The PDK used here is ASAP7 with modified .lib files: the timing, capacitance and power values were changed, while the .lef, .gds and wire RC files are unchanged. All results below are for the modified .lib, and differ from what the original PDK gives.

**src/rtl/dma_engine.sv**
```systemverilog
// Burst DMA between external memory and the on-chip buffers: reads fill a buffer
// (or the layer descriptor), the output op drains the output buffer word by word.
module dma_engine #(
  parameter logic [31:0] INF_BASE = 32'h0000_0000,
  parameter logic [31:0] FMI_BASE = 32'h1000_0000,
  parameter logic [31:0] KEX_BASE = 32'h2000_0000,
  parameter logic [31:0] KPW_BASE = 32'h3000_0000,
  parameter logic [31:0] KDW_BASE = 32'h4000_0000,
  parameter logic [31:0] FMO_BASE = 32'h5000_0000,
  parameter logic [15:0] LEN_FMI  = 16'd64,
  parameter logic [15:0] LEN_KEX  = 16'd32,
  parameter logic [15:0] LEN_KPW  = 16'd16,
  parameter logic [15:0] LEN_KDW  = 16'd9,
  parameter logic [15:0] LEN_FMO  = 16'd16,
  parameter int          MAX_OUT  = 4
) (
  input  logic        clk,
  input  logic        rst,
  input  logic        s_dma,
  input  logic [2:0]  dma_op,
  input  logic [31:0] dma_mem_info1,
  input  logic [31:0] dma_mem_info2,
  output logic        f_dma,
  output logic        busy,
  output logic        err_op,
  output logic [63:0] inf_conv,
  output logic        ext_req,
  output logic        ext_we,
  output logic [31:0] ext_addr,
  output logic [31:0] ext_wdata,
  input  logic        ext_gnt,
  input  logic        ext_rvalid,
  input  logic [31:0] ext_rdata,
  output logic        buf_we,
  output logic [2:0]  buf_sel,
  output logic [15:0] buf_addr,
  output logic [31:0] buf_wdata,
  output logic        obuf_re,
  output logic [15:0] obuf_addr,
  input  logic [31:0] obuf_rdata
);

  typedef enum logic [2:0] {
    S_IDLE, S_RD, S_WR_FETCH, S_WR_CAP, S_WR_ISSUE, S_DONE
  } state_t;

  localparam logic [15:0] MAX_OUT_W = 16'(MAX_OUT);

  state_t      state, state_n;
  logic [2:0]  op_q;
  logic [15:0] len_q;
  logic [31:0] base_q;
  logic [15:0] iss_cnt, rcv_cnt, wr_cnt;
  logic [31:0] wdata_q;
  logic [63:0] inf_q;

  logic [15:0] start_len;
  logic [31:0] region;
  logic [31:0] start_base;
  logic        start_bad;
  logic [15:0] len_m1;
  logic [15:0] outstanding;
  logic        rd_issue;
  logic        rd_beat;
  logic        op_bad_q;

  // command decode, evaluated on the live opcode so IDLE can latch in one edge
  always_comb begin
    start_len = 16'd0;
    region    = 32'h0;
    case (dma_op)
      3'd0: begin start_len = 16'd2;   region = INF_BASE; end
      3'd1: begin start_len = LEN_FMI; region = FMI_BASE; end
      3'd2: begin start_len = LEN_KEX; region = KEX_BASE; end
      3'd3: begin start_len = LEN_KPW; region = KPW_BASE; end
      3'd4: begin start_len = LEN_KDW; region = KDW_BASE; end
      3'd5: begin start_len = LEN_FMO; region = FMO_BASE; end
      default: begin start_len = 16'd0; region = 32'h0; end
    endcase
  end

  assign start_base  = region + dma_mem_info1 + dma_mem_info2;
  assign start_bad   = (dma_op == 3'd6) || (dma_op == 3'd7);
  assign len_m1      = len_q - 16'd1;
  assign outstanding = iss_cnt - rcv_cnt;
  // a request may stay up while data returns: outstanding only shrinks without a grant
  assign rd_issue    = (iss_cnt < len_q) && (outstanding < MAX_OUT_W);
  assign rd_beat     = (state == S_RD) && ext_rvalid;
  assign op_bad_q    = op_q[2] & op_q[1];

  always_ff @(posedge clk or negedge rst) begin
    if (!rst) state <= S_IDLE;
    else      state <= state_n;
  end

  always_comb begin
    state_n   = state;
    ext_req   = 1'b0;
    ext_we    = 1'b0;
    ext_addr  = 32'h0;
    obuf_re   = 1'b0;
    obuf_addr = 16'h0;
    f_dma     = 1'b0;
    err_op    = 1'b0;
    case (state)
      S_IDLE: begin
        if (s_dma) begin
          if (start_bad || start_len == 16'd0) state_n = S_DONE;
          else if (dma_op == 3'd5)             state_n = S_WR_FETCH;
          else                                 state_n = S_RD;
        end
      end
      S_RD: begin
        ext_req  = rd_issue;
        ext_addr = base_q + {16'h0, iss_cnt};
        if (ext_rvalid && rcv_cnt == len_m1) state_n = S_DONE;
      end
      S_WR_FETCH: begin
        obuf_re   = 1'b1;
        obuf_addr = wr_cnt;
        state_n   = S_WR_CAP;
      end
      S_WR_CAP: state_n = S_WR_ISSUE;
      S_WR_ISSUE: begin
        ext_req  = 1'b1;
        ext_we   = 1'b1;
        ext_addr = base_q + {16'h0, wr_cnt};
        if (ext_gnt) state_n = (wr_cnt == len_m1) ? S_DONE : S_WR_FETCH;
      end
      S_DONE: begin
        f_dma   = 1'b1;
        err_op  = op_bad_q;
        state_n = S_IDLE;
      end
      default: state_n = S_IDLE;
    endcase
  end

  always_ff @(posedge clk or negedge rst) begin
    if (!rst) begin
      op_q    <= 3'd0;
      len_q   <= 16'd0;
      base_q  <= 32'h0;
      iss_cnt <= 16'd0;
      rcv_cnt <= 16'd0;
      wr_cnt  <= 16'd0;
      wdata_q <= 32'h0;
      inf_q   <= 64'h0;
    end else begin
      case (state)
        S_IDLE: begin
          if (s_dma) begin
            op_q    <= dma_op;
            len_q   <= start_len;
            base_q  <= start_base;
            iss_cnt <= 16'd0;
            rcv_cnt <= 16'd0;
            wr_cnt  <= 16'd0;
          end
        end
        S_RD: begin
          if (ext_req && ext_gnt) iss_cnt <= iss_cnt + 16'd1;
          if (ext_rvalid) begin
            rcv_cnt <= rcv_cnt + 16'd1;
            if (op_q == 3'd0) begin
              if (rcv_cnt == 16'd0)      inf_q[31:0]  <= ext_rdata;
              else if (rcv_cnt == 16'd1) inf_q[63:32] <= ext_rdata;
            end
          end
        end
        S_WR_CAP:   wdata_q <= obuf_rdata;
        S_WR_ISSUE: if (ext_gnt) wr_cnt <= wr_cnt + 16'd1;
        default: ;
      endcase
    end
  end

  // buffer write port is a straight pass-through of the returning beat
  always_comb begin
    buf_we    = 1'b0;
    buf_sel   = 3'd0;
    buf_addr  = 16'h0;
    buf_wdata = 32'h0;
    if (rd_beat && op_q != 3'd0) begin
      buf_we    = 1'b1;
      buf_sel   = op_q;
      buf_addr  = rcv_cnt;
      buf_wdata = ext_rdata;
    end
  end

  assign busy      = (state != S_IDLE);
  assign ext_wdata = wdata_q;
  assign inf_conv  = inf_q;

endmodule

```
**config.mk**
```make
export PLATFORM = asap7
export DESIGN_NAME = dma_engine
export DESIGN_NICKNAME = d
export VERILOG_FILES = /design/src/rtl/dma_engine.sv
export SDC_FILE = /design/constraint.sdc
export NUM_CORES = 1
export LEC_CHECK = 0
export BUFFER_PORTS_ARGS = -buffer_cell BUFx2_ASAP7_75t_R
export CAP_MARGIN = 10
export CORE_MARGIN = 1.2
export CORE_UTILIZATION = 58
export CORNER = TC
export DETAILED_ROUTE_END_ITERATION = 16
export GPL_ROUTABILITY_DRIVEN = 0
export PLACE_DENSITY_LB_ADDON = 0.12
export SLEW_MARGIN = 0
export SYNTH_ARGS = -nofsm -noshare
export SYNTH_HDL_FRONTEND = slang
export SYNTH_SLANG_ARGS = --single-unit
export TC_NLDM_LIB_FILES = /design/modified/asap7sc7p5t_AO_RVT_TT_nldm_211120.lib /design/modified/asap7sc7p5t_INVBUF_RVT_TT_nldm_220122.lib /design/modified/asap7sc7p5t_OA_RVT_TT_nldm_211120.lib /design/modified/asap7sc7p5t_SIMPLE_RVT_TT_nldm_211120.lib /design/modified/asap7sc7p5t_SEQ_RVT_TT_nldm_220123.lib
```
**constraint.sdc**
```tcl
# times in ps, capacitances in fF
create_clock -name clk -period 700 [get_ports clk]
set_input_delay 70 -clock clk [delete_from_list [all_inputs] [get_ports clk]]
set_output_delay 70 -clock clk [all_outputs]
set_load 2 [all_outputs]
```
**asap7_excerpts/config.mk**
```make
# From asap7/config.mk (excerpt)
# The design's config.mk overrides what is set with ?=.
export DONT_USE_CELLS          = *x1p*_ASAP7* *xp*_ASAP7*
export DONT_USE_CELLS          += SDF* ICG*
export MIN_ROUTING_LAYER       ?= M2
export MIN_CLK_ROUTING_LAYER   ?= M4
export MAX_ROUTING_LAYER       ?= M7
```
**asap7_excerpts/tech.lef**
```lef
# From asap7/lef/asap7_tech_1x_201209.lef (excerpt)
LAYER M1
  TYPE ROUTING ;
  DIRECTION VERTICAL ;
  PITCH 0.036 ;
  WIDTH 0.018 ;
END M1
LAYER M2
  TYPE ROUTING ;
  DIRECTION HORIZONTAL ;
  WIDTH 0.018 ;
  PITCH 0.045 0.036 ;
END M2
LAYER M3
  TYPE ROUTING ;
  DIRECTION VERTICAL ;
  PITCH 0.036 ;
  WIDTH 0.018 ;
END M3
LAYER M4
  TYPE ROUTING ;
  DIRECTION HORIZONTAL ;
  PITCH 0.048 ;
  WIDTH 0.024 ;
END M4
LAYER M5
  TYPE ROUTING ;
  DIRECTION VERTICAL ;
  PITCH 0.048 ;
  WIDTH 0.024 ;
END M5
LAYER M6
  TYPE ROUTING ;
  DIRECTION HORIZONTAL ;
  PITCH 0.064 ;
  WIDTH 0.032 ;
END M6
LAYER M7
  TYPE ROUTING ;
  DIRECTION VERTICAL ;
  PITCH 0.064 ;
  WIDTH 0.032 ;
  TYPE ROUTING ;
  DIRECTION VERTICAL ;
END M7
# From asap7/lef/asap7sc7p5t_28_R_1x_220121a.lef (excerpt)
SITE asap7sc7p5t
  CLASS CORE ;
  SIZE 0.054 BY 0.270 ;
END asap7sc7p5t
```
**asap7_excerpts/setRC.tcl**
```tcl
# From asap7/setRC.tcl (excerpt)
# Resistance in kohm and capacitance in fF, per um of wire. Final timing uses extracted values instead.
set_layer_rc -layer M2 -resistance 4.62311E-02 -capacitance 1.84542E-01
set_layer_rc -layer M3 -resistance 3.63251E-02 -capacitance 1.53955E-01
set_layer_rc -layer M4 -resistance 2.03083E-02 -capacitance 1.89434E-01
set_layer_rc -layer M5 -resistance 1.93005E-02 -capacitance 1.71593E-01
set_layer_rc -layer M6 -resistance 1.18619E-02 -capacitance 1.76146E-01
set_layer_rc -layer M7 -resistance 1.25311E-02 -capacitance 1.47030E-01
set_wire_rc -signal -resistance 3.23151E-02 -capacitance 1.73323E-01
set_wire_rc -clock -resistance 5.13971E-02 -capacitance 1.44549E-01
```
**asap7_excerpts/modified/cells.lib**
```liberty
/* modified .lib: these are not the original PDK's values */
/* An excerpt, not the whole library; the values are the modified ones that the flow read. Cells:
   for some kinds of gate, the type with the most instances after synthesis of the first run. Some
   cells of the worst setup path after synthesis of the first run are included. Delay tables are
   given for some arcs of that path, cut to the rows and columns near its slews and loads. Where
   several tables fit an arc's edges, the slowest sets its delay; tables that set no delay on this
   path are left out. Further tables are examples, with their first few index points only. Units and
   nominal conditions, the same in each file, are given once. Everything else is left out. */
/* /design/modified/asap7sc7p5t_AO_RVT_TT_nldm_211120.lib (modified) */
library (asap7sc7p5t_AO_RVT_TT_nldm_211120) {
  delay_model : table_lookup;
  capacitive_load_unit (1,ff);
  leakage_power_unit : "1pW";
  time_unit : "1ps";
  voltage_unit : "1V";
  input_threshold_pct_fall : 50;
  input_threshold_pct_rise : 50;
  nom_voltage : 0.7;
  output_threshold_pct_fall : 50;
  output_threshold_pct_rise : 50;
  slew_lower_threshold_pct_fall : 10;
  slew_lower_threshold_pct_rise : 10;
  slew_upper_threshold_pct_fall : 90;
  slew_upper_threshold_pct_rise : 90;
  lu_table_template (delay_template_7x7_x1) {
    variable_1 : input_net_transition;
    variable_2 : total_output_net_capacitance;
  }
  cell (AO21x1_ASAP7_75t_R) {
    area : 0.08748;
    leakage_power () {
      value : 114.053;
    }
    pin (Y) {
      direction : output;
      function : "(A1 * A2) + (B)";
    }
    pin (A1) {
      direction : input;
      capacitance : 0.700592;
    }
    pin (A2) {
      direction : input;
      capacitance : 0.718225;
    }
    pin (B) {
      direction : input;
      capacitance : 0.719129;
    }
  }
  cell (AO221x1_ASAP7_75t_R) {
    area : 0.1458;
    pin (Y) {
      direction : output;
      function : "(A1 * A2) + (B1 * B2) + (C)";
      timing () {
        related_pin : "A2";
        timing_sense : positive_unate;
        timing_type : combinational;
        when : "(A1 * B1 * !B2 * !C)";
        cell_fall (delay_template_7x7_x1) {
          index_1 ("20, 40");
          index_2 ("0.72, 1.44, 2.88");
          values ( \
            "29.3344, 32.5372, 37.834", \
            "32.7914, 36.0053, 41.303" \
          );
        }
      }
    }
    pin (A1) {
      direction : input;
      capacitance : 0.594607;
    }
    pin (A2) {
      direction : input;
      capacitance : 0.551384;
    }
    pin (B1) {
      direction : input;
      capacitance : 0.652473;
    }
    pin (B2) {
      direction : input;
      capacitance : 0.611042;
    }
    pin (C) {
      direction : input;
      capacitance : 0.606889;
    }
  }
}
/* /design/modified/asap7sc7p5t_INVBUF_RVT_TT_nldm_220122.lib (modified) */
library (asap7sc7p5t_INVBUF_RVT_TT_nldm_211120) {
  lu_table_template (delay_template_7x7_x1) {
    variable_1 : input_net_transition;
    variable_2 : total_output_net_capacitance;
  }
  cell (BUFx2_ASAP7_75t_R) {
    area : 0.0729;
    leakage_power () {
      value : 152.797;
    }
    pin (Y) {
      direction : output;
      function : "A";
      timing () {
        related_pin : "A";
        timing_sense : positive_unate;
        timing_type : combinational;
        cell_fall (delay_template_7x7_x1) {
          index_1 ("20, 40, 80");
          index_2 ("2.88, 5.76, 11.52");
          values ( \
            "27.8919, 33.2961, 43.468", \
            "34.7585, 40.2539, 50.3603", \
            "44.2465, 50.0248, 60.2403" \
          );
        }
      }
    }
    pin (A) {
      direction : input;
      capacitance : 0.518251;
    }
  }
  cell (INVx1_ASAP7_75t_R) {
    area : 0.04374;
    leakage_power () {
      value : 54.2283;
    }
    pin (Y) {
      direction : output;
      function : "!A";
      timing () {
        related_pin : "A";
        timing_sense : negative_unate;
        timing_type : combinational;
        cell_rise (delay_template_7x7_x1) {
          index_1 ("10, 20");
          index_2 ("1.44, 2.88, 5.76");
          values ( \
            "7.55034, 11.2534, 18.6797", \
            "9.92459, 13.757, 21.0974" \
          );
        }
      }
    }
    pin (A) {
      direction : input;
      capacitance : 0.619928;
    }
  }
}
/* /design/modified/asap7sc7p5t_OA_RVT_TT_nldm_211120.lib (modified) */
library (asap7sc7p5t_OA_RVT_TT_nldm_211120) {
  lu_table_template (delay_template_7x7_x1) {
    variable_1 : input_net_transition;
    variable_2 : total_output_net_capacitance;
  }
  cell (OA21x2_ASAP7_75t_R) {
    area : 0.10206;
    leakage_power () {
      value : 192.048;
    }
    pin (Y) {
      direction : output;
      function : "(A1 * B) + (A2 * B)";
    }
    pin (A1) {
      direction : input;
      capacitance : 0.665621;
    }
    pin (A2) {
      direction : input;
      capacitance : 0.701869;
    }
    pin (B) {
      direction : input;
      capacitance : 0.687185;
    }
  }
  cell (OA31x2_ASAP7_75t_R) {
    area : 0.2187;
    pin (Y) {
      direction : output;
      function : "(A1 * B1) + (A2 * B1) + (A3 * B1)";
      timing () {
        related_pin : "A3";
        timing_sense : positive_unate;
        timing_type : combinational;
        cell_fall (delay_template_7x7_x1) {
          index_1 ("10, 20, 40");
          index_2 ("1.44, 2.88");
          values ( \
            "18.6941, 21.3551", \
            "20.828, 23.4766", \
            "24.6847, 27.4111" \
          );
        }
      }
    }
    pin (A1) {
      direction : input;
      capacitance : 1.05811;
    }
    pin (A2) {
      direction : input;
      capacitance : 1.06358;
    }
    pin (A3) {
      direction : input;
      capacitance : 1.27637;
    }
    pin (B1) {
      direction : input;
      capacitance : 0.60216;
    }
  }
}
/* /design/modified/asap7sc7p5t_SIMPLE_RVT_TT_nldm_211120.lib (modified) */
library (asap7sc7p5t_SIMPLE_RVT_TT_nldm_211120) {
  lu_table_template (delay_template_7x7_x1) {
    variable_1 : input_net_transition;
    variable_2 : total_output_net_capacitance;
  }
  power_lut_template (power_template_7x7_x1) {
    variable_1 : input_transition_time;
    variable_2 : total_output_net_capacitance;
  }
  cell (AND2x2_ASAP7_75t_R) {
    area : 0.08748;
    leakage_power () {
      value : 184.237;
    }
    pin (Y) {
      direction : output;
      function : "(A * B)";
    }
    pin (A) {
      direction : input;
      capacitance : 0.618657;
    }
    pin (B) {
      direction : input;
      capacitance : 0.673692;
    }
  }
  cell (AND3x1_ASAP7_75t_R) {
    area : 0.08748;
    pin (Y) {
      direction : output;
      function : "(A * B * C)";
      timing () {
        related_pin : "B";
        timing_sense : positive_unate;
        timing_type : combinational;
        cell_fall (delay_template_7x7_x1) {
          index_1 ("10, 20");
          index_2 ("1.44, 2.88, 5.76");
          values ( \
            "19.415, 24.4006, 34.0271", \
            "22.8873, 27.8802, 37.535" \
          );
        }
      }
    }
    pin (A) {
      direction : input;
      capacitance : 0.754886;
    }
    pin (B) {
      direction : input;
      capacitance : 0.707859;
    }
    pin (C) {
      direction : input;
      capacitance : 0.706931;
    }
  }
  cell (FAx1_ASAP7_75t_R) {
    area : 0.20412;
    pin (CON) {
      direction : output;
      function : "(!A * !B) + (!A * !CI) + (!B * !CI)";
      timing () {
        related_pin : "CI";
        timing_sense : negative_unate;
        timing_type : combinational;
        when : "(A * !B)";
        cell_fall (delay_template_7x7_x1) {
          index_1 ("5, 10, 20, 40");
          index_2 ("0.72, 1.44, 2.88");
          values ( \
            "11.8578, 15.4482, 22.4949", \
            "13.256, 16.857, 23.9098", \
            "15.8637, 19.4872, 26.6197", \
            "20.5309, 24.9303, 32.0576" \
          );
        }
      }
    }
    pin (SN) {
      direction : output;
      function : "(A * B * !CI) + (A * !B * CI) + (!A * B * CI) + (!A * !B * !CI)";
    }
    pin (A) {
      direction : input;
      capacitance : 2.2837;
    }
    pin (B) {
      direction : input;
      capacitance : 2.49589;
    }
    pin (CI) {
      direction : input;
      capacitance : 1.86807;
    }
  }
  cell (MAJx2_ASAP7_75t_R) {
    area : 0.13122;
    leakage_power () {
      value : 257.6;
    }
    pin (Y) {
      direction : output;
      function : "(A * B) + (A * C) + (B * C)";
    }
    pin (A) {
      direction : input;
      capacitance : 0.747022;
    }
    pin (B) {
      direction : input;
      capacitance : 1.40964;
    }
    pin (C) {
      direction : input;
      capacitance : 1.19876;
    }
  }
  cell (NAND2x1_ASAP7_75t_R) {
    area : 0.08748;
    leakage_power () {
      value : 72.076;
    }
    pin (Y) {
      direction : output;
      function : "(!A) + (!B)";
      timing () {
        related_pin : "A";
        timing_sense : negative_unate;
        timing_type : combinational;
        cell_rise (delay_template_7x7_x1) {
          index_1 ("5, 10");
          index_2 ("0.72, 1.44");
          values ( \
            "11.1035, 14.2752", \
            "12.939, 16.2148" \
          );
        }
      }
    }
    pin (A) {
      direction : input;
      capacitance : 0.891165;
    }
    pin (B) {
      direction : input;
      capacitance : 0.891298;
    }
  }
  cell (NOR2x1_ASAP7_75t_R) {
    area : 0.08748;
    leakage_power () {
      value : 73.8565;
    }
    pin (Y) {
      direction : output;
      function : "(!A * !B)";
      timing () {
        related_pin : "A";
        timing_sense : negative_unate;
        timing_type : combinational;
        cell_rise (delay_template_7x7_x1) {
          index_1 ("5, 10, 20");
          index_2 ("0.72, 1.44");
          values ( \
            "8.64141, 11.2537", \
            "10.0414, 12.6743", \
            "12.2642, 15.1939" \
          );
        }
      }
      internal_power () {
        related_pin : "B";
        rise_power (power_template_7x7_x1) {
          index_1 ("5, 10");
          index_2 ("0.72, 1.44, 2.88");
          values ( \
            "0.355806, 0.36278, 0.36779", \
            "0.344526, 0.355256, 0.358232" \
          );
        }
      }
    }
    pin (A) {
      direction : input;
      capacitance : 1.02139;
    }
    pin (B) {
      direction : input;
      capacitance : 1.03752;
    }
  }
  cell (OR3x1_ASAP7_75t_R) {
    area : 0.08748;
    leakage_power () {
      value : 92.8593;
    }
    pin (Y) {
      direction : output;
      function : "(A) + (B) + (C)";
    }
    pin (A) {
      direction : input;
      capacitance : 0.550103;
    }
    pin (B) {
      direction : input;
      capacitance : 0.514348;
    }
    pin (C) {
      direction : input;
      capacitance : 0.514614;
    }
  }
  cell (OR5x1_ASAP7_75t_R) {
    area : 0.11664;
    pin (Y) {
      direction : output;
      function : "(A) + (B) + (C) + (D) + (E)";
      timing () {
        related_pin : "E";
        timing_sense : positive_unate;
        timing_type : combinational;
        cell_fall (delay_template_7x7_x1) {
          index_1 ("20, 40");
          index_2 ("0.72, 1.44, 2.88");
          values ( \
            "36.7952, 40.2351, 45.7678", \
            "39.2505, 42.7008, 48.2256" \
          );
        }
      }
    }
    pin (A) {
      direction : input;
      capacitance : 0.480495;
    }
    pin (B) {
      direction : input;
      capacitance : 0.43679;
    }
    pin (C) {
      direction : input;
      capacitance : 0.435246;
    }
    pin (D) {
      direction : input;
      capacitance : 0.435831;
    }
    pin (E) {
      direction : input;
      capacitance : 0.470528;
    }
  }
  cell (TIEHIx1_ASAP7_75t_R) {
    area : 0.04374;
    leakage_power () {
      value : 0.710235;
    }
    pin (H) {
      direction : output;
      function : "1";
    }
  }
  cell (XNOR2x2_ASAP7_75t_R) {
    area : 0.16038;
    leakage_power () {
      value : 316.96;
    }
    pin (Y) {
      direction : output;
      function : "(A * B) + (!A * !B)";
      timing () {
        related_pin : "A";
        timing_sense : positive_unate;
        timing_type : combinational;
        when : "B";
        cell_rise (delay_template_7x7_x1) {
          index_1 ("5, 10, 20");
          index_2 ("1.44, 2.88, 5.76");
          values ( \
            "24.5785, 28.7265, 35.8499", \
            "25.8744, 30.0219, 37.1467", \
            "28.3977, 32.5314, 39.6297" \
          );
        }
      }
      internal_power () {
        related_pin : "B";
        when : "!A";
        rise_power (power_template_7x7_x1) {
          index_1 ("5, 10, 20");
          index_2 ("1.44, 2.88");
          values ( \
            "0.763918, 0.776145", \
            "0.757742, 0.769462", \
            "0.748647, 0.760367" \
          );
        }
      }
    }
    pin (A) {
      direction : input;
      capacitance : 1.13801;
    }
    pin (B) {
      direction : input;
      capacitance : 1.10021;
    }
  }
}
/* /design/modified/asap7sc7p5t_SEQ_RVT_TT_nldm_220123.lib (modified) */
library (asap7sc7p5t_SEQ_RVT_TT_nldm_220123) {
  lu_table_template (delay_template_7x7) {
    variable_1 : input_net_transition;
    variable_2 : total_output_net_capacitance;
  }
  power_lut_template (passive_power_template_7x1) {
    variable_1 : input_transition_time;
  }
  cell (DFFASRHQNx1_ASAP7_75t_R) {
    area : 0.37908;
    leakage_power () {
      value : 389.549;
    }
    pin (QN) {
      direction : output;
      function : "IQN";
      timing () {
        related_pin : "CLK";
        timing_sense : non_unate;
        timing_type : rising_edge;
        cell_fall (delay_template_7x7) {
          index_1 ("5, 10");
          index_2 ("2.88, 5.76");
          values ( \
            "74.6099, 89.5163", \
            "76.5294, 91.4357" \
          );
        }
      }
    }
    pin (CLK) {
      direction : input;
      capacitance : 0.472157;
      internal_power () {
        when : "(!D * !RESETN * !SETN * !QN)";
        rise_power (passive_power_template_7x1) {
          index_1 ("5, 10, 20");
          values ( \
            "0.547379, 0.541421, 0.531417" \
          );
        }
      }
    }
    pin (D) {
      direction : input;
      capacitance : 0.572913;
    }
    pin (RESETN) {
      direction : input;
      capacitance : 0.754586;
    }
    pin (SETN) {
      direction : input;
      capacitance : 1.10104;
    }
    ff (IQN,IQNN) {
      clear : "!SETN";
      clocked_on : "CLK";
      next_state : "!D";
      preset : "!RESETN";
    }
  }
}
```
(results with the modified .lib)
After elaboration in Yosys (flattened, before gate mapping)

Cells that the tools add are included.

Output and inout bits: 202
Word-level logic and storage cells: 94
Flip-flop bits (word level): 198
Bits of input ports: 136

Magnitude comparators: 2
Bitwise gates (word level): 2
Add/subtract/negate cells: 9
Equal/unequal tests: 20
Muxes and demuxes: 27
Reductions and logical operators: 24

Operators with widths:

| cell                                                         | number |
|---|---|
| one-hot mux 31 bit (5 select lines)                          | 1 |
| two-way mux 16 bit                                           | 6 |
| one-hot mux 16 bit (2 select lines)                          | 3 |
| adder 32 x 16 -> 32 bit                                      | 2 |
| adder 32 bit                                                 | 2 |
| one-hot mux 32 bit (2 select lines)                          | 1 |
| adder 16 x 1 -> 16 bit (second input constant)               | 3 |
| one-hot mux 7 bit (5 select lines)                           | 1 |
| == test 16 bit                                               | 2 |
| logical NOT 16 bit                                           | 2 |
| two-way mux 32 bit                                           | 1 |
| == test 3 bit (second input constant)                        | 6 |
| two-way mux 3 bit                                            | 6 |
| == test 16 x 1 -> 1 bit (second input constant)              | 1 |
| less-than comparator 16 bit                                  | 1 |
| less-than comparator 16 x 3 -> 1 bit (second input constant) | 1 |
| subtractor 16 x 1 -> 16 bit (second input constant)          | 1 |
| subtractor 16 bit                                            | 1 |
| one-hot mux 3 bit (5 select lines)                           | 1 |
| == test 3 x 2 -> 1 bit (second input constant)               | 4 |
| AND reduction 3 bit                                          | 4 |
| logical NOT 3 bit                                            | 3 |
| == test 3 x 1 -> 1 bit (second input constant)               | 2 |
| inequality test 2 bit (second input constant)                | 3 |
| 14 further kinds                                             | 26 |

Logic depth before layout (Yosys ltp)

Gate-level depths: netlist of the first run.

Depth in word-level cells: 8
Mapped depth: 15

Least setup slack after synthesis of the first run

No wires, ideal clock.

Path type: reg-to-output
From: register state[2]
To: output port ext_addr[25]
Buffers on the path: 2
Path slack: 140.4 ps
Cell stages (with the launch flop): 15
Data required time: 630.0 ps
Arrival: 489.6 ps
Path through: DFFASRHQNx1 > BUFx2 > BUFx2 > OA31x2 > OR3x1 > INVx1 > FAx1 > AO221x1 > AO31x2 > OA31x2 > OR4x1 > AO21x1 > AO21x1 > OR5x1 > AND3x1

Longest elaborated chain between the ends: 2

RTL lines:

| element                                                 | RTL line | text |
|---|---|---|
| start: declaration                                      | 49       | `state_t state, state_n;` |
| start signal: assignment                                | 93       | `else state <= state_n;` |
| == test 3 bit or == test 3 x 1 -> 1 bit (tied branches) | 105      | `case (state)` |
| one-hot mux 32 bit (2 select lines) (*)                 | 105      |  |
| end: declaration                                        | 29       | `output logic [31:0] ext_addr,` |

Mark *: on every way between the ends. The rest lies on a longest branch, timed or not.

Worst setup path after layout of the first run

From: register state[1]
To: output port ext_addr[25]

The elaborated chain is that of the path after synthesis.

Use of the excerpt's cells after synthesis of the first run

Cells by type:

| cell type        | number | area of all instances (um2) |
|---|---|---|
| NOR2x1           | 196    | 17.146 |
| DFFASRHQNx1      | 187    | 70.888 |
| AO21x1           | 174    | 15.222 |
| INVx1            | 172    | 7.523 |
| AND2x2           | 138    | 12.072 |
| BUFx2            | 108    | 7.873 |
| AND3x1           | 100    | 8.748 |
| XNOR2x2          | 95     | 15.236 |
| NAND2x1          | 76     | 6.648 |
| OR3x1            | 68     | 5.949 |
| OA21x2           | 58     | 5.919 |
| MAJx2            | 41     | 5.380 |
| OA31x2           | 22     | 4.811 |
| OR5x1            | 9      | 1.050 |
| AO221x1          | 8      | 1.166 |
| FAx1             | 5      | 1.021 |
| TIEHIx1          | 1      | 0.044 |
| other types (31) | 338    | 43.623 |
| total            | 1796   | 230.320 |

Slew, load and delay along the worst setup path after synthesis of the first run

No wires, ideal clock.

Path type: reg-to-output
Launch clock arrival: 0.0 ps

Arcs:

| cell type   | arc       | edges        | input transition (ps) | load capacitance (fF) | cell delay (ps) | arrival at the output (ps) |
|---|---|---|---|---|---|---|
| DFFASRHQNx1 | CLK -> QN | rise -> fall | 0.0                   | 2.97                  | 73.1            | 73.1 |
| BUFx2       | A -> Y    | fall -> fall | 43.0                  | 9.84                  | 48.1            | 121.3 |
| BUFx2       | A -> Y    | fall -> fall | 39.0                  | 8.23                  | 44.2            | 165.5 |
| OA31x2      | A1 -> Y   | fall -> fall | 33.4                  | 0.95                  | 21.5            | 187.0 |
| OR3x1       | C -> Y    | fall -> fall | 8.9                   | 1.24                  | 23.9            | 210.9 |
| INVx1       | A -> Y    | fall -> rise | 12.2                  | 1.87                  | 9.2             | 220.1 |
| FAx1        | CI -> CON | rise -> fall | 12.7                  | 2.16                  | 21.1            | 241.2 |
| AO221x1     | A2 -> Y   | fall -> fall | 34.3                  | 1.30                  | 34.4            | 275.6 |
| AO31x2      | A2 -> Y   | fall -> fall | 14.4                  | 3.60                  | 23.2            | 298.7 |
| OA31x2      | A3 -> Y   | fall -> fall | 14.5                  | 1.70                  | 20.1            | 318.9 |
| OR4x1       | D -> Y    | fall -> fall | 10.7                  | 1.39                  | 31.6            | 350.5 |
| AO21x1      | A2 -> Y   | fall -> fall | 14.3                  | 4.48                  | 31.3            | 381.8 |
| AO21x1      | A2 -> Y   | fall -> fall | 30.2                  | 5.73                  | 39.0            | 420.8 |
| OR5x1       | E -> Y    | fall -> fall | 37.7                  | 1.91                  | 44.2            | 465.0 |
| AND3x1      | B -> Y    | fall -> fall | 19.2                  | 2.00                  | 24.6            | 489.6 |

Arrival: 489.6 ps
Data required time: 630.0 ps
Path slack: 140.4 ps

(results with the modified .lib)
==> run_results.csv, run 1 <==
group,metric,value,unit
floorplan,core_area,392,µm²
routing,wire_per_inst,2.26,µm
cts,cts_max_level,4,
cts,cts_max_path_buffers,2,
floorplan,die_y,22.3,µm
power_and_ir_drop,p_clk_share,14.4,%
power_and_ir_drop,power.leakage,0.274,µW
final_layout,utilization,69.1,%
cts,ctsResizeCount,0,
routing,drtIter0Drc,431,
setup_path,crit_path_end_kind,"output port",
yosys,syn-cell-area,230,µm²
sta,tightest_slew,281,ps
sta,hold_violations,0,
routing,num_vias,18200,
sta,fmax,1.49,GHz
routing,drt_wl_total,5.57,mm
yosys,synth_cells,1796,
setup_path,worstPathArrival,599,ps
setup_path,path_max_fanout,17,
routing,vias_per_cell,7.38,
yosys,synth.distinct_cells,48,
cts,numCtsBuffers,17,
final_layout,finish.instance_area,271,µm²
sta,setup_violations,0,
routing,post-route-drc-count,0,
cts,clkLatencyLatePin,96,ps
sta,period_share,95.6,%
final_layout,n_antenna_cell,0,
yosys,avgSynthCellArea,0.128,µm²
power_and_ir_drop,p_seq_share,37.2,%
floorplan,dieArea,498,µm²
yosys,async_reset_ff_share,100,%
yosys,synth_ff_type,"DFFASRHQNx1",
sta,rsz0062_at_grt,"false",
final_layout,most-common-layout-cells,"BUFx2 (405), NOR2x1 (196), DFFASRHQNx1 (187), TIEHIx1 (187), AO21x1 (174)",
routing,postRouteAntennaNets,0,
power_and_ir_drop,p_int,1350,µW
floorplan,dieWidth,22.3,µm
final_layout,area_growth,17.4,%
cts,clock_sinks,187,
setup_path,critPathLaunchType,"flop",
cts,tritoncts,"done",
yosys,ys_warn_count,1,
final_layout,final_common_cell,"BUFx2",
yosys,synth_seq_cells,187,
status,status,"complete, no violations",
power_and_ir_drop,peakVddDrop,3.00,mV
final_layout,layout-drive-gt1-share,41.3,%
final_layout,nNetsFinal,2447,
global_route,grt_pass1_wl,8.58,mm
power_and_ir_drop,comb_power_share,48.5,%
setup_path,cp_data_required_time,630,ps
job,drv_cap,0,
place,dp_hpwl,4.30,mm
yosys,synth-seq-area-share,30.8,%
place,port_buffers,337,
power_and_ir_drop,power.density,7140,nW/µm²
global_route,grt_pass1_vias,16500,
power_and_ir_drop,switching_share,29.9,%
sta,final.setup.tns,0,ps
global_route,grt_usage,13.1,%
final_layout,fillers,2108,
place,place_area,260,µm²
floorplan,io_pins,338,
power_and_ir_drop,p_switching,577,µW
final_layout,fin_cells,2465,
min_path,hp-class,"in -> reg",
floorplan,initial_core_util,58.8,%
sta,final.setup_skew,8.76,ps
floorplan,core.rowCount,73,
routing,first_pass_iters,4,
sta,min_period,669,ps
sta,drv_slew,0,
place,placed_cells,2363,
cts,clk_pin_slew,19,ps
global_route,grt.overflow.total,0,
sta,slew_headroom,12.3,%
setup_path,crit_type,"reg -> out",
cts,cts-root-buf,"BUFx4",
global_route,grt_max_degree,121,
[worst paths after layout]
path	from	end	slack, ps	cells past startpoint
worst max-delay path	state[1]$_DFFE_PN0P_	ext_addr[25]	31	12
worst min-delay path	dma_mem_info1[0]	base_q[0]$_DFFE_PN0P_	5	4
worst max register to register	state[2]$_DFFE_PN0P_	iss_cnt[0]$_DFFE_PN0P_	174	11
worst min register to register	base_q[3]$_DFFE_PN0P_	base_q[3]$_DFFE_PN0P_	70	1
max in group asynchronous	rst	base_q[17]$_DFFE_PN0P_	484	4
min in group asynchronous	rst	inf_conv[61]$_DFFE_PN0P_	6	3
[power by group through the flow]
stage,Combinational [µW],Clock (µW),Sequential [µW]
4_1_cts,935,280,717
3_3_place_gp,920,0,730
6_report,935,277,717
2_1_floorplan,829,0,673
5_1_grt,965,290,721
3_5_place_dp,924,0,732
[stage by stage]
step / power, µW / hold WS, ps / worst slack (ps)
2_1_floorplan: 1500 / 46.5 / 140
4_1_cts: 1930 / 1.61 / 0.921
6_report: 1930 / 5.33 / 30.7
3_5_place_dp: 1660 / 70.7 / 104
3_3_place_gp: 1650 / 69.7 / 112
5_1_grt: 1980 / 0.659 / 12.3
[flip-flops by register name, summed over array words and instances (netlist names)]
| name | count |
|---|---|
| base_q | 32 |
| ext_wdata | 32 |
| inf_conv | 64 |
| iss_cnt | 16 |
| len_q | 5 |
| op_q | 3 |
| rcv_cnt | 16 |
| state | 3 |
| wr_cnt | 16 |
[routing by layer]
metal  wire, µm  global-route usage (%)  share of wire [%]
M7            2                       0              0.036
M6            6                       0               0.11
M5          186                    3.20                3.3
M4          679                    3.77                 12
M3         2680                    26.2                 48
M2         2010                    31.1                 36
[worst max-delay path, stage by stage (launching register included)]
cell and delay [ps]:
DFFASRHQNx1 83, BUFx6f 32, INVx2 26, OR3x1 50, AO21x1 43, XNOR2x2 53
OA31x2 21, OA211x2 25, AO21x1 34, AO21x1 42, OR5x1 46, AND3x1 20
BUFx2 23
[layout make-up]
type	count	area [µm²]	share of cell area (%)
tie	187	8.18	3.02
tap	146	4.26	1.57
sequential	187	70.9	26.2
multi-input combinational	1319	143	52.9
timing repair buffer	421	31.3	11.6
clock buffer	21	3.75	1.39
clock inverter	11	1.46	0.539
inverter	173	7.58	2.80
[synthesized netlist by cell type (5+ instances only)]
master / number / area, µm²
OA211x2: 20 / 2.33
NOR2x1: 196 / 17.1
OR4x1: 27 / 2.76
AO22x1: 7 / 0.919
OAI21x1: 27 / 3.15
MAJx2: 41 / 5.38
FAx1: 5 / 1.02
AND2x2: 138 / 12.1
OR2x2: 38 / 3.32
AND4x1: 32 / 3.27
XNOR2x2: 95 / 15.2
AOI22x1: 5 / 0.729
AO21x1: 174 / 15.2
OA31x2: 22 / 4.81
AO221x1: 8 / 1.17
AO32x1: 9 / 1.05
AND5x1: 15 / 1.75
OAI22x1: 6 / 0.875
OR3x1: 68 / 5.95
DFFASRHQNx1: 187 / 70.9
INVx1: 172 / 7.52
BUFx3: 5 / 0.437
NAND2x1: 76 / 6.65
AOI21x1: 22 / 2.57
BUFx2: 108 / 7.87
AO31x2: 6 / 1.40
OR5x1: 9 / 1.05
OA21x2: 58 / 5.92
NOR3x1: 19 / 3.05
AND3x1: 100 / 8.75
XOR2x2: 64 / 10.3
[repair_timing]
action                                  4_1_cts  5_1_grt
hold endpoints to repair                    127        6
hold buffers                                 65        2
setup buffers                                 0        3
endpoints found under the setup margin        0        4
[cells by family (layout without fill, tap and decap cells)]
logic type               count (synthesis)  after routing  synth area share [%]
other                                    1            187                0.0190
adder cells (fa/ha/maj)                 46             46                  2.78
flip-flops                             187            187                  30.8
XOR/XNOR                               164            164                  11.5
AND/OR/NAND/NOR                        730            730                  29.4
AO/OA/AOI/OAI                          379            379                  18.5
buffers and inverters                  289            626                  7.09
Power figures use the tool's default switching activity.
==> run 2, diff against run 1 <==
--- a/config.mk
+++ b/config.mk
@@ -8,4 +8,5 @@
 export BUFFER_PORTS_ARGS = -buffer_cell BUFx2_ASAP7_75t_R
 export CAP_MARGIN = 10
+export CORE_ASPECT_RATIO = 0.9
 export CORE_MARGIN = 1.2
 export CORE_UTILIZATION = 58
==> constraint.sdc (replaced) <==
# times in ps, capacitances in fF
create_clock -name clk -period 700 [get_ports clk]
set_input_delay 140 -clock clk [delete_from_list [all_inputs] [get_ports clk]]
set_output_delay 140 -clock clk [all_outputs]
set_load 2 [all_outputs]
(results with the modified .lib)
==> run 2 against run 1 <==
Against the previous run:
- die area about the same
- combinational power increased by 4.9%
- fmax decreased by 3.0%
- register-to-register slack got worse by 2 ps
- sequential power decreased by 2.9%
- clock skew increased by 1.6 ps
- critical path depth unchanged
- final cell count decreased by 1.7%
- global-route usage increased by 0.070 points
==> run_results.csv, run 2 (same netlist as run 1, synthesis figures left out) <==
group,metric,value,unit
setup_path,worstPathCellList,"BUFx6f > BUFx3 > AND4x1 > NOR3x1 > OR5x1 > OA211x2 > OA21x2 > OAI21x1 > AND5x2 > XNOR2x2 > AND2x2 > BUFx2",
cts,tritoncts,"done",
sta,min_period,690,ps
cts,clock_sinks,187,
routing,drt_wl_total,5.68,mm
routing,wire_per_inst,2.34,µm
final_layout,largest_register_ffs,64,
setup_path,reg2reg_depth,13,
routing,first_pass_iters,4,
final_layout,area_growth,17.5,%
cts,cts_max_level,4,
final_layout,finish.instance_area,271,µm²
sta,slew_headroom,9.46,%
power_and_ir_drop,power.density,7300,nW/µm²
setup_path,crit_slowest_cell,"DFFASRHQNx1",
global_route,grt_pass1_wl,8.59,mm
place,dp_hpwl,4.44,mm
power_and_ir_drop,switching_share,30.6,%
sta,setup_violations,0,
power_and_ir_drop,peakVddDrop,3.64,mV
cts,cts_max_path_buffers,2,
job,drv_cap,0,
place,port_buffers,337,
sta,tightest_slew,290,ps
setup_path,rrSetupSlack,172,ps
routing,vias_per_cell,7.58,
power_and_ir_drop,p_seq_share,35.2,%
routing,postRouteAntennaNets,0,
min_path,hp-class,"in -> reg",
setup_path,path_max_fanout,9,
setup_path,worstPathArrival,550,ps
routing,drtIter0Drc,394,
routing,post-route-drc-count,0,
min_path,hold_end,"ext_wdata[10]$_DFFE_PN0P_",
cts,clk_pin_slew,22,ps
sta,hold_violations,0,
power_and_ir_drop,p_int,1370,µW
setup_path,rr_endpoint,"iss_cnt[0]$_DFFE_PN0P_",
power_and_ir_drop,power.leakage,0.279,µW
final_layout,fillers,2073,
global_route,grt_usage,13.2,%
final_layout,layout-drive-gt1-share,41.0,%
global_route,grt_max_degree,112,
floorplan,core_area,390,µm²
global_route,grt.overflow.total,0,
setup_path,cp_data_required_time,560,ps
power_and_ir_drop,comb_power_share,49.7,%
floorplan,dieWidth,23.4,µm
floorplan,initial_core_util,59.0,%
setup_path,timing.rr.start,"state[1]$_DFFE_PN0P_",
sta,fmax,1.45,GHz
cts,numCtsBuffers,17,
min_path,worstHoldStart,"obuf_rdata[10]",
status,status,"complete, no violations",
min_path,holdPathStages,2,
floorplan,core.rowCount,69,
routing,num_vias,18400,
floorplan,die_y,21.3,µm
sta,final.setup_skew,10.3,ps
setup_path,crit_type,"reg -> out",
cts,cts-root-buf,"BUFx4",
power_and_ir_drop,p_switching,604,µW
final_layout,n_antenna_cell,0,
final_layout,most-common-layout-cells,"BUFx2 (336), NOR2x1 (196), DFFASRHQNx1 (187), TIEHIx1 (187), AO21x1 (170)",
final_layout,final_common_cell,"BUFx2",
setup_path,slowest_delay,84,ps
sta,drv_slew,0,
final_layout,nNetsFinal,2413,
place,placed_cells,2366,
power_and_ir_drop,p_clk_share,15.1,%
cts,clkLatencyLatePin,96,ps
final_layout,fin_cells,2423,
setup_path,crit_path_end_kind,"output port",
global_route,grt_pass1_vias,15900,
setup_path,critPathLaunchType,"flop",
sta,period_share,98.6,%
floorplan,io_pins,338,
floorplan,dieArea,499,µm²
cts,cts-hold-fix-buffers,0,
place,place_area,261,µm²
run 2: cell types whose count changed in the layout (fill, tap and decap cells not counted), moves of 2 or more:
cell,previous run,this run
AND4x1,32,29
AND4x2,1,4
AO21x1,174,170
AO21x2,0,4
BUFx2,405,336
BUFx3,12,38
BUFx6f,4,8
CKINVDCx6p67,0,2
INVx1,172,169
INVx4,0,2
run 2: worst max-delay path, delay by kind of cell (launching register included):
family	cells	cell delay (ps)
XOR/XNOR	1	41
buffers and inverters	3	80
AND/OR/NAND/NOR	5	178
flip-flops	1	84
AO/OA/AOI/OAI	3	71
run 2: worst max-delay path by stage:
stage | startpoint | to | slack (ps) | cells after the start
6_report | state[1]$_DFFE_PN0P_ | ext_addr[31] | 10 | 12
5_1_grt | state[1]$_DFFE_PN0P_ | ext_addr[31] | -2 | 12
4_1_cts | state[1]$_DFFE_PN0P_ | ext_addr[29] | 2 | 12
3_5_place_dp | state[1]$_DFFE_PN0P_ | ext_addr[25] | 72 | 14
3_3_place_gp | state[0]$_DFFE_PN0P_ | ext_addr[25] | 80 | 12
2_1_floorplan | state[2]$_DFFE_PN0P_ | ext_addr[25] | 70 | 14
run 2: repair_timing:
action,in CTS,in global routing
setup buffers,7,16
resized for setup,16,16
setup endpoints to repair,11,8
pin swaps,5,9
cloned,1,1
run 2: layer usage:
| layer | share of wire (%) | GRT usage (%) | wire length [µm] | vias to the layer above |
|---|---|---|---|---|
| M7 | 0 | 0 | 0 | - |
| M6 | 0 | 0 | 0 | 0 |
| M5 | 3.6 | 3.13 | 205 | 4 |
| M4 | 14 | 4.82 | 816 | 221 |
| M3 | 46 | 24.9 | 2620 | 1496 |
| M2 | 36 | 32.1 | 2030 | 9851 |
| M1 | - | - | - | 6796 |
run 2: power groups by stage:
stage	combinational (µW)	sequential (µW)	clock [µW]
finish	981	696	299
global route	1010	699	310
floorplan	829	673	0
detailed placement	952	714	0
CTS	967	695	300
global placement	947	713	0
run 2: layout make-up:
| cell class | count | area, µm² | share of cell area, % |
|---|---|---|---|
| inverters | 173 | 7.65 | 2.83 |
| clock inverters | 14 | 3.18 | 1.17 |
| flip-flops and latches | 187 | 70.9 | 26.2 |
| clock buffers | 18 | 3.44 | 1.27 |
| tie cells | 187 | 8.18 | 3.02 |
| well taps | 138 | 4.02 | 1.49 |
| multi-input cells | 1319 | 143 | 53.0 |
| repair buffers | 387 | 29.8 | 11.0 |
run 2: through the flow:
stage / total power, µW / TNS, ps / worst slack [ps] / utilization, % / hold WS, ps
2_1_floorplan: 1500 / 0 / 70.4 / - / 65.9
3_5_place_dp: 1670 / 0 / 72.1 / 66.8 / 73.2
5_1_grt: 2020 / -1.87 / -1.87 / 69.3 / 54.4
3_3_place_gp: 1660 / 0 / 80.5 / 66.8 / 71.4
4_1_cts: 1960 / 0 / 2.04 / 68.8 / 57.3
6_report: 1980 / 0 / 9.70 / 69.3 / 61.8
==> run 3, diff against run 2 <==
Settings changed: ABC_AREA set to 1.
(results with the modified .lib)
==> run 3 against run 2 <==
Against the previous run:
- first-iteration DRC count fell by 0.25%
- sequential share of layout area rose by 0.35 points
- synthesized area is 0.66% lower
- power increased by 66%
- via count is 5.0% lower
==> run_results.csv, run 3 <==
group,metric,value,unit
status,status,"complete, no violations",
power_and_ir_drop,p_clk_share,9.0,%
floorplan,dieWidth,23.3,µm
floorplan,core_area,388,µm²
setup_path,path_buf_inv,5,
setup_path,crit_slowest_cell,"DFFASRHQNx1",
cts,clkLatencyLatePin,98,ps
sta,tightest_slew,264,ps
sta,min_period,676,ps
yosys,synthTopCellsByCount,"INVx1 (379), NOR2x1 (340), DFFASRHQNx1 (187), NAND2x1 (168), AO21x1 (154)",
power_and_ir_drop,peakVddDrop,5.06,mV
yosys,yosys.area.top_type,"DFFASRHQNx1",
yosys,yosys.cell_count.top_type,"INVx1",
setup_path,cp_data_required_time,560,ps
yosys,synth_ff_type,"DFFASRHQNx1",
place,dp_worst_setup_slack,91.6,ps
sta,holdWs,56.3,ps
sta,slew_headroom,17.5,%
sta,period_share,96.6,%
yosys,synth.distinct_cells,42,
final_layout,nNetsFinal,2596,
sta,final.setup.tns,0,ps
power_and_ir_drop,power.density,12300,nW/µm²
power_and_ir_drop,switching_share,36.2,%
final_layout,finish.instance_area,267,µm²
global_route,grt.overflow.total,0,
cts,tritoncts,"done",
yosys,synth_compound_area_share,20.6,%
final_layout,n_antenna_cell,0,
final_layout,area_growth,16.7,%
yosys,synth_seq_cells,187,
yosys,avgSynthCellArea,0.116,µm²
routing,drt_wl_total,5.05,mm
final_layout,layout-drive-gt1-share,29.1,%
floorplan,io_pins,338,
setup_path,crit_family,"buffers and inverters",
global_route,grt_usage,12.3,%
global_route,grt_pass1_vias,16300,
yosys,synth-seq-area-share,31.0,%
place,dp_hpwl,4.21,mm
setup_path,slowest_delay,72,ps
final_layout,largest_register_ffs,64,
sta,hold_violations,0,
power_and_ir_drop,comb_power_share,57.2,%
routing,vias_per_cell,6.69,
power_and_ir_drop,p_int,2090,µW
setup_path,critPathLaunchType,"flop",
yosys,syn-cell-area,229,µm²
floorplan,die_y,21.2,µm
yosys,synthXorXnorAreaFrac,7.02,%
yosys,synth-simple-area-share,29.9,%
cts,cts-root-buf,"BUFx4",
sta,setup_ws,23.6,ps
routing,first_pass_iters,4,
setup_path,worstPathCellList,"INVx2 > OR3x1 > BUFx12f > NOR2x1 > AOI21x1 > XOR2x2 > BUFx6f > NOR2x2 > INVx1 > OA21x2 > OAI21x1 > AOI21x1 > OAI21x1 > XOR2x2 > NOR2x1 > BUFx2",
floorplan,core.rowCount,69,
power_and_ir_drop,power.leakage,0.219,µW
cts,numCtsBuffers,17,
routing,drtIter0Drc,393,
setup_path,crit_path_end_kind,"output port",
job,drv_cap,0,
global_route,grt_max_degree,99,
yosys,synth_cells,1969,
min_path,hp-class,"in -> reg",
cts,cts_max_level,4,
power_and_ir_drop,p_seq_share,33.8,%
yosys,synth_comb_area_leader,"simple AND/OR/NAND/NOR gates",
setup_path,crit_type,"reg -> out",
floorplan,dieArea,496,µm²
global_route,grt_pass1_wl,7.95,mm
yosys,ys_warn_count,1,
final_layout,fillers,2203,
routing,num_vias,17400,
floorplan,initial_core_util,58.9,%
final_layout,most-common-layout-cells,"INVx1 (379), NOR2x1 (340), BUFx2 (336)",
sta,rsz0062_at_grt,"false",
routing,wire_per_inst,1.94,µm
sta,drv_slew,0,
cts,clk_pin_slew,21,ps
cts,clock_sinks,187,
sta,final.setup_skew,13.6,ps
cts,cts-hold-fix-buffers,0,
yosys,synthTopCellsByArea,"DFFASRHQNx1 (31%), NOR2x1 (13%), INVx1 (7.2%), NAND2x1 (6.4%), OAI21x1 (6.4%)",
power_and_ir_drop,power.total,3270,µW
cts,cts_max_path_buffers,2,
setup_path,path_max_fanout,32,
power_and_ir_drop,p_switching,1180,µW
yosys,synth_top_area_share,31.0,%
place,port_buffers,337,
setup_path,worstPathArrival,536,ps
routing,postRouteAntennaNets,0,
yosys,async_reset_ff_share,100,%
place,place_area,260,µm²
sta,fmax,1.48,GHz
final_layout,final_common_cell,"INVx1",
yosys,synthAdderAreaFrac,0.905,%
sta,setup_violations,0,
routing,post-route-drc-count,0,
-- run 3: worst paths after layout --
check / depth (start not counted) / to / slack, ps / startpoint
setup / recovery: 16 / ext_addr[23] / 24 / state[1]$_DFFE_PN0P_
hold / removal: 2 / ext_wdata[23]$_DFFE_PN0P_ / 56 / obuf_rdata[23]
setup reg to reg: 10 / inf_conv[10]$_DFFE_PN0P_ / 196 / state[2]$_DFFE_PN0P_
hold reg to reg: 1 / base_q[15]$_DFFE_PN0P_ / 66 / base_q[15]$_DFFE_PN0P_
max in group asynchronous: 2 / iss_cnt[2]$_DFFE_PN0P_ / 414 / rst
min in group asynchronous: 1 / inf_conv[51]$_DFFE_PN0P_ / 67 / rst
-- run 3: routing by layer --
metal	global-route usage, %	vias to the layer above	routed length (µm)
M7	0	-	0
M6	0	0	0
M5	3.58	0	246
M4	2.66	284	452
M3	26.8	1032	2660
M2	26.5	9237	1690
M1	-	6890	-
-- run 3: logic make-up (layout without fill, tap and decap cells) --
kind of cell | Yosys count | count (layout)
fa+ha+maj | 13 | 13
simple gates | 753 | 753
other cells | 1 | 187
compound gates | 449 | 449
flops | 187 | 187
xor+xnor | 100 | 100
buf+inv | 466 | 779
-- run 3: cell type report --
cell class                      count  area, µm²  area share, %
Tap cell                          138       4.02           1.51
Timing Repair Buffer              351       26.3           9.85
Sequential cell                   187       70.9           26.5
Inverter                          396       17.6           6.61
Multi-Input combinational cell   1315        134           50.1
Tie cell                          187       8.18           3.06
Clock inverter                     15       2.80           1.05
Clock buffer                       17       3.37           1.26
-- run 3: stage by stage --
| stage | utilization [%] | cells |
|---|---|---|
| 2_1_floorplan | - | 2155 |
| 3_3_place_gp | 67.0 | 2568 |
| 3_5_place_dp | 67.0 | 2568 |
| 4_1_cts | 68.6 | 2603 |
| 5_1_grt | 68.8 | 2606 |
| 6_report | 68.8 | 2606 |
-- run 3: power groups by stage --
| stage | Sequential, µW | Clock, µW | Combinational, µW |
|---|---|---|---|
| finish | 1110 | 294 | 1870 |
| global route | 1120 | 306 | 1950 |
| CTS | 1110 | 297 | 1850 |
| detailed placement | 1130 | 0 | 1840 |
| global placement | 1130 | 0 | 1830 |
| floorplan | 1090 | 0 | 1560 |
-- run 3: what timing repair did --
item,CTS,global route
resized for setup,0,5
setup endpoints to repair,5,15
pin swaps,0,2
cloned,0,0
setup buffers,3,3
